--- src/rtl/ram_burst_master.sv ---
// ---------------------------------------------------------------------------
// ram_burst_master
//
// Turns burst commands into per-cycle strobes on one port of a dual-port RAM
// that has a registered read (data valid one cycle after ram_re). Write bursts
// stream wr_data beats into consecutive addresses. Read bursts stream RAM
// words out through a two-entry, backpressured read buffer.
//
// Ports
//   clk, reset            : single clock, asynchronous active-high reset
//   cmd_valid/cmd_ready   : command handshake
//   cmd_write             : 1 = write burst, 0 = read burst
//   cmd_addr              : burst start address
//   cmd_len               : beats minus one
//   wr_valid/wr_ready     : write beat handshake
//   wr_data               : write beat data
//   rd_valid/rd_ready     : read beat handshake
//   rd_data               : read beat data (head of the read buffer)
//   busy                  : burst active, read in flight or buffer non-empty
//   ram_we/ram_re         : RAM write / read strobes
//   ram_addr, ram_din     : RAM address and write data
//   ram_dout              : RAM read data, valid the cycle after ram_re
// ---------------------------------------------------------------------------
module ram_burst_master #(
    parameter int DATA_WIDTH = 4,
    parameter int ADDR_WIDTH = 4,
    parameter int LEN_WIDTH  = 4
) (
    input  logic                  clk,
    input  logic                  reset,
    input  logic                  cmd_valid,
    output logic                  cmd_ready,
    input  logic                  cmd_write,
    input  logic [ADDR_WIDTH-1:0] cmd_addr,
    input  logic [LEN_WIDTH-1:0]  cmd_len,
    input  logic                  wr_valid,
    output logic                  wr_ready,
    input  logic [DATA_WIDTH-1:0] wr_data,
    output logic                  rd_valid,
    input  logic                  rd_ready,
    output logic [DATA_WIDTH-1:0] rd_data,
    output logic                  busy,
    output logic                  ram_we,
    output logic                  ram_re,
    output logic [ADDR_WIDTH-1:0] ram_addr,
    output logic [DATA_WIDTH-1:0] ram_din,
    input  logic [DATA_WIDTH-1:0] ram_dout
);

    localparam logic [1:0] ST_IDLE  = 2'd0;
    localparam logic [1:0] ST_WRITE = 2'd1;
    localparam logic [1:0] ST_READ  = 2'd2;

    logic [1:0]            r_state;
    logic [ADDR_WIDTH-1:0] r_addr;
    logic [LEN_WIDTH-1:0]  r_remaining;
    logic                  r_inflight;
    logic [DATA_WIDTH-1:0] r_mem [2];
    logic                  r_wptr;
    logic                  r_rptr;
    logic [1:0]            r_count;

    logic                  w_pop;
    logic [2:0]            w_occupancy;
    logic                  w_creditOk;
    logic                  w_issue;
    logic                  w_writeBeat;
    logic                  w_advance;

    assign rd_valid    = (r_count != 2'd0);
    assign w_pop       = rd_valid && rd_ready;

    // Buffered words plus the one still coming back from the RAM must never
    // exceed the buffer depth, counting the slot freed by a pop this cycle.
    // A pop implies r_count >= 1, so the subtraction cannot underflow.
    assign w_occupancy = {1'b0, r_count} + {2'b00, r_inflight};
    assign w_creditOk  = (w_occupancy - {2'b00, w_pop}) < 3'd2;

    assign w_issue     = (r_state == ST_READ) && w_creditOk;
    assign w_writeBeat = (r_state == ST_WRITE) && wr_valid;
    assign w_advance   = w_issue || w_writeBeat;

    assign cmd_ready   = (r_state == ST_IDLE);
    assign wr_ready    = (r_state == ST_WRITE);
    assign ram_we      = w_writeBeat;
    assign ram_re      = w_issue;
    assign ram_addr    = r_addr;
    assign ram_din     = (r_state == ST_WRITE) ? wr_data : '0;
    // Gate the head with rd_valid so an empty buffer shows zero, not stale data.
    assign rd_data     = rd_valid ? r_mem[r_rptr] : '0;
    assign busy        = (r_state != ST_IDLE) || r_inflight || rd_valid;

    // Command/burst sequencing: address and beat counters advance once per
    // accepted write beat or issued read; the last beat returns to idle.
    always_ff @(posedge clk or posedge reset) begin
        if (reset) begin
            r_state     <= ST_IDLE;
            r_addr      <= '0;
            r_remaining <= '0;
        end else begin
            case (r_state)
                ST_IDLE: begin
                    if (cmd_valid) begin
                        r_addr      <= cmd_addr;
                        r_remaining <= cmd_len;
                        r_state     <= cmd_write ? ST_WRITE : ST_READ;
                    end
                end
                ST_WRITE, ST_READ: begin
                    if (w_advance) begin
                        r_addr      <= r_addr + ADDR_WIDTH'(1);
                        r_remaining <= r_remaining - LEN_WIDTH'(1);
                        if (r_remaining == '0) begin
                            r_state <= ST_IDLE;
                        end
                    end
                end
                default: r_state <= ST_IDLE;
            endcase
        end
    end

    // Read return path: a read issued this cycle lands on ram_dout next cycle
    // and is pushed into the two-entry buffer; clearing r_inflight on reset
    // is what discards the word returning right after release.
    always_ff @(posedge clk or posedge reset) begin
        if (reset) begin
            r_inflight <= 1'b0;
            r_wptr     <= 1'b0;
            r_rptr     <= 1'b0;
            r_count    <= 2'd0;
            r_mem[0]   <= '0;
            r_mem[1]   <= '0;
        end else begin
            r_inflight <= w_issue;
            if (r_inflight) begin
                r_mem[r_wptr] <= ram_dout;
                r_wptr        <= ~r_wptr;
            end
            if (w_pop) begin
                r_rptr <= ~r_rptr;
            end
            r_count <= r_count + {1'b0, r_inflight} - {1'b0, w_pop};
        end
    end

endmodule

--- config.mk ---
export PLATFORM = ihp-sg13g2
export DESIGN_NAME = ram_burst_master
export DESIGN_NICKNAME = d
export VERILOG_FILES = /design/src/rtl/ram_burst_master.sv
export SDC_FILE = /design/constraint.sdc
export NUM_CORES = 1
export LEC_CHECK = 0
export BUFFER_PORTS_ARGS = -buffer_cell sg13g2_buf_2
export CORE_MARGIN = 20
export CORE_UTILIZATION = 53
export CTS_CLUSTER_SIZE = 8
export DETAILED_ROUTE_END_ITERATION = 12
export GPL_TIMING_DRIVEN = 1
export PLACE_DENSITY = 0.91
export SETUP_SLACK_MARGIN = 0.5
export SLEW_MARGIN = 20
export SYNTH_ARGS = -nofsm -noshare
export SYNTH_HDL_FRONTEND = slang
export SYNTH_SLANG_ARGS = --single-unit
--- constraint.sdc ---
create_clock -name clk -period 1.5 [get_ports clk]
set_clock_uncertainty 0.1 [all_clocks]
set_input_delay 0.45 -clock clk [delete_from_list [all_inputs] [get_ports clk]]
set_output_delay 0.45 -clock clk [all_outputs]
set_load 0.005 [all_outputs]
==> flow_metrics.env <==
export IMPL_status="finished with violations"
export IMPL_violations="setup timing"
export IMPL_rr_startpoint="r_inflight"
export IMPL_num_rows=17
export IMPL_finalNetCount=270
export IMPL_reg2reg_to="ram_addr[0]"
export IMPL_overflow=0
export IMPL_syn_inst=155
export IMPL_stdcell_area_sq_um=3420
export IMPL_ant_nets=0
export IMPL_syn_avg_cell_area_sq_um=15.8
export IMPL_drv_fanout=0
export IMPL_min_period_over_period_pct=105
export IMPL_synth_warnings=1
export IMPL_netlist_area_leader_share_pct=46.0
export IMPL_area_growth_pct=39.9
export IMPL_crit_family="buffers and inverters"
export IMPL_total_power_w=0.00359
export IMPL_synth_top_area_cell="dfrbpq_1"
export IMPL_hold_buffers=0
export IMPL_synthesis_area_sq_um=2450
export IMPL_final_fill_count=164
export IMPL_antenna_found_initial=0
export IMPL_whs_path_depth=1
export IMPL_path_cells="buf_16 > nand2b_2 > buf_1 > buf_1 > buf_2 > buf_2 > buf_1 > buf_1 > buf_2 > a21oi_2 > buf_1 > nand2_1 > a22oi_1 > o21ai_1"
export IMPL_dr_wl_metal3_microns=2960
export IMPL_die_h_microns=108
export IMPL_gp_congestion=0.587
export IMPL_slew_headroom_pct=88.5
export IMPL_synth_ff_type="dfrbpq_1"
export IMPL_core_area_sq_um=4350
export IMPL_nWellTaps=0
export IMPL_crit_type="in2reg"
export IMPL_wire_per_inst_microns=31.7
export IMPL_wl_metal2_microns=3590
export IMPL_r2r_cells=13
export IMPL_min_to="r_mem[0]"
export IMPL_r2r_slack_ns=-0.07
export IMPL_rsz0062_at_grt="true"
export IMPL_cap_violations=0
export IMPL_vdd_drop_max_uv=11200
export IMPL_first_global_vias=1550
export IMPL_leakage_nw=89.1
export IMPL_grt_max_degree=9
export IMPL_crit_fanout=3
export IMPL_clk_latency_ns=0.22
export IMPL_max_freq_ghz=0.633
export IMPL_tightest_slew_ns=0.288
export IMPL_yosys_top_cells_count="23 x dfrbpq_1, 16 x a21oi_1, 14 x nor2_1"
export IMPL_drt_first_pass_iters=4
export IMPL_drive_gt1_share_pct=36.1
export IMPL_powerDensity_nw_per_um2=1050
export IMPL_clkSinkCount=23
export IMPL_htreeDepth=2
export IMPL_cp_required_ns=1.50
export IMPL_numCtsBuffers=5
export IMPL_viasPerCell=6.76
export IMPL_setup_worst_path_start_class="input port"
export IMPL_critPathMostFrequentCell="buf_1"
export IMPL_cts_tree="built"
export IMPL_yosysUniqueCellTypes=23
export IMPL_cts_root_buffer="buf_2"
export IMPL_hold_start="r_mem[0]"
export IMPL_hold_class="reg2reg"
export IMPL_wl_metal4_microns=1350
export IMPL_wl_microns=7900
export IMPL_final_setup_tns_ns=-0.350
export IMPL_fin_ws_ns=-0.0804
export IMPL_grt_usage_pct=8.84
export IMPL_grt_pass1_wl_microns=10700
export IMPL_initial_core_util_pct=56.3
export IMPL_min_period_ns=1.58
export IMPL_worst_path_buf_inv=9
export IMPL_max_stage_delay_ns=0.14
export IMPL_clk_transition_reported_paths_ns=0.08
export IMPL_drc_errors=0
export IMPL_synth_nets=177
export IMPL_port_buffers=39
export IMPL_final_max_slew_viol_count=0
export IMPL_drtIter0Drc=228
export IMPL_dp_hpwl_microns=4140
export IMPL_synthMostInstantiatedCell="dfrbpq_1"
export IMPL_cts_buffer_depth=2
export IMPL_insertedDiodeCount=0
export IMPL_die_w_microns=108
export IMPL_arrival_ns=1.58
export IMPL_synthTopCellsByArea="dfrbpq_1 46%, mux2_1 8.9%, a21oi_1 5.9%"
export IMPL_ios=40
export IMPL_cp_slowest_cell="a22oi_1"
export IMPL_num_vias=1684
export IMPL_place_area_sq_um=2840
export IMPL_crit_path_end_kind="register"
export IMPL_ys_ff_latch=23
export IMPL_dr_max_layer_used="Metal4"
export IMPL_finalSetupViolations=8
export IMPL_hold_violations=0
export IMPL_ys_seq_area_share_pct=46.0
export IMPL_die_area_sq_um=11700
==> layout by cell type, fill, tap and decap left out <==
cell type / count
a21oi_2: 10
nor2_1: 10
nor3_2: 1
and2_1: 8
nand3_1: 3
buf_16: 1
a21oi_1: 6
a21o_2: 1
dfrbpq_1: 14
nor2_2: 4
nand4_1: 1
buf_1: 41
xor2_1: 2
inv_2: 2
mux2_1: 12
a22oi_1: 6
and3_1: 1
a21o_1: 5
buf_8: 5
nand2b_1: 11
nand2b_2: 1
and2_2: 1
dfrbpq_2: 9
nand3b_1: 1
o21ai_1: 13
nor2b_2: 2
nand2_2: 3
inv_1: 9
xnor2_1: 2
buf_2: 50
nand2_1: 10
or2_1: 1
a221oi_1: 1
nor3_1: 1
nor2b_1: 1
==> cell families (layout without fill, tap and decap cells) <==
group,Yosys count,in the layout,share of synthesized area (%)
simple gates,60,60,20.6
compound gates,42,42,17.1
flops,23,23,46.0
buf+inv,14,108,4.97
mux,12,12,8.90
xor+xnor,4,4,2.37
==> layout make-up <==
type,instances,area [sq um],area share (%)
timing repair buffer,90,855,25.0
multi-input combinational,118,1300,38.0
clock inverter,1,5.44,0.159
inverter,10,58.1,1.70
sequential,23,1140,33.4
clock buffer,7,59.9,1.75
==> flip-flops by register name (all words and copies together), names as in the netlist <==
register	flops
r_wptr	1
r_remaining	4
r_count	2
r_mem	8
ram_addr	4
r_inflight	1
r_state	2
r_rptr	1
==> layer usage <==
layer   global-route usage [%]  up-vias
Metal3                    11.7      176
Metal2                    23.8      773
Metal4                    1.67        0
Metal5                       0        -
Metal1                       -      735
==> where the power goes <==
part	total [W]	internal (W)	switching, W
sequential	0.00146	0.00128	0.000183
clock	0.000231	0.0000838	0.000148
combinational	0.00189	0.000921	0.000972
total	0.00359	0.00229	0.00130
==> through the flow <==
step	util, %	std cells	hold WS (ns)	setup WS, ns
floorplan	-	155	0.164	0.260
global placement	65.3	201	0.177	0.0717
detailed placement	65.3	201	0.194	0.0441
CTS	76.1	241	0.219	0.108
global route	78.7	249	0.246	-0.104
finish	78.7	249	0.236	-0.0804
==> worst max-delay path by stage <==
stage / from / slack [ns] / cells after the start / end
CTS: rd_ready / 0.11 / 6 / ram_re
global route: r_inflight / -0.10 / 13 / ram_addr[0]
floorplan: rd_ready / 0.26 / 4 / ram_re
global placement: rd_ready / 0.07 / 6 / ram_re
detailed placement: rd_ready / 0.04 / 6 / ram_re
finish: rd_ready / -0.08 / 14 / ram_addr[0]
==> repair_timing <==
item,4_1_cts,5_1_grt
pin swaps,13,10
gates resized for setup,30,14
setup endpoints to repair,28,31
setup buffers,32,8
endpoints found under the hold margin,0,0
No activity file was read; power rests on OpenSTA's default activity.
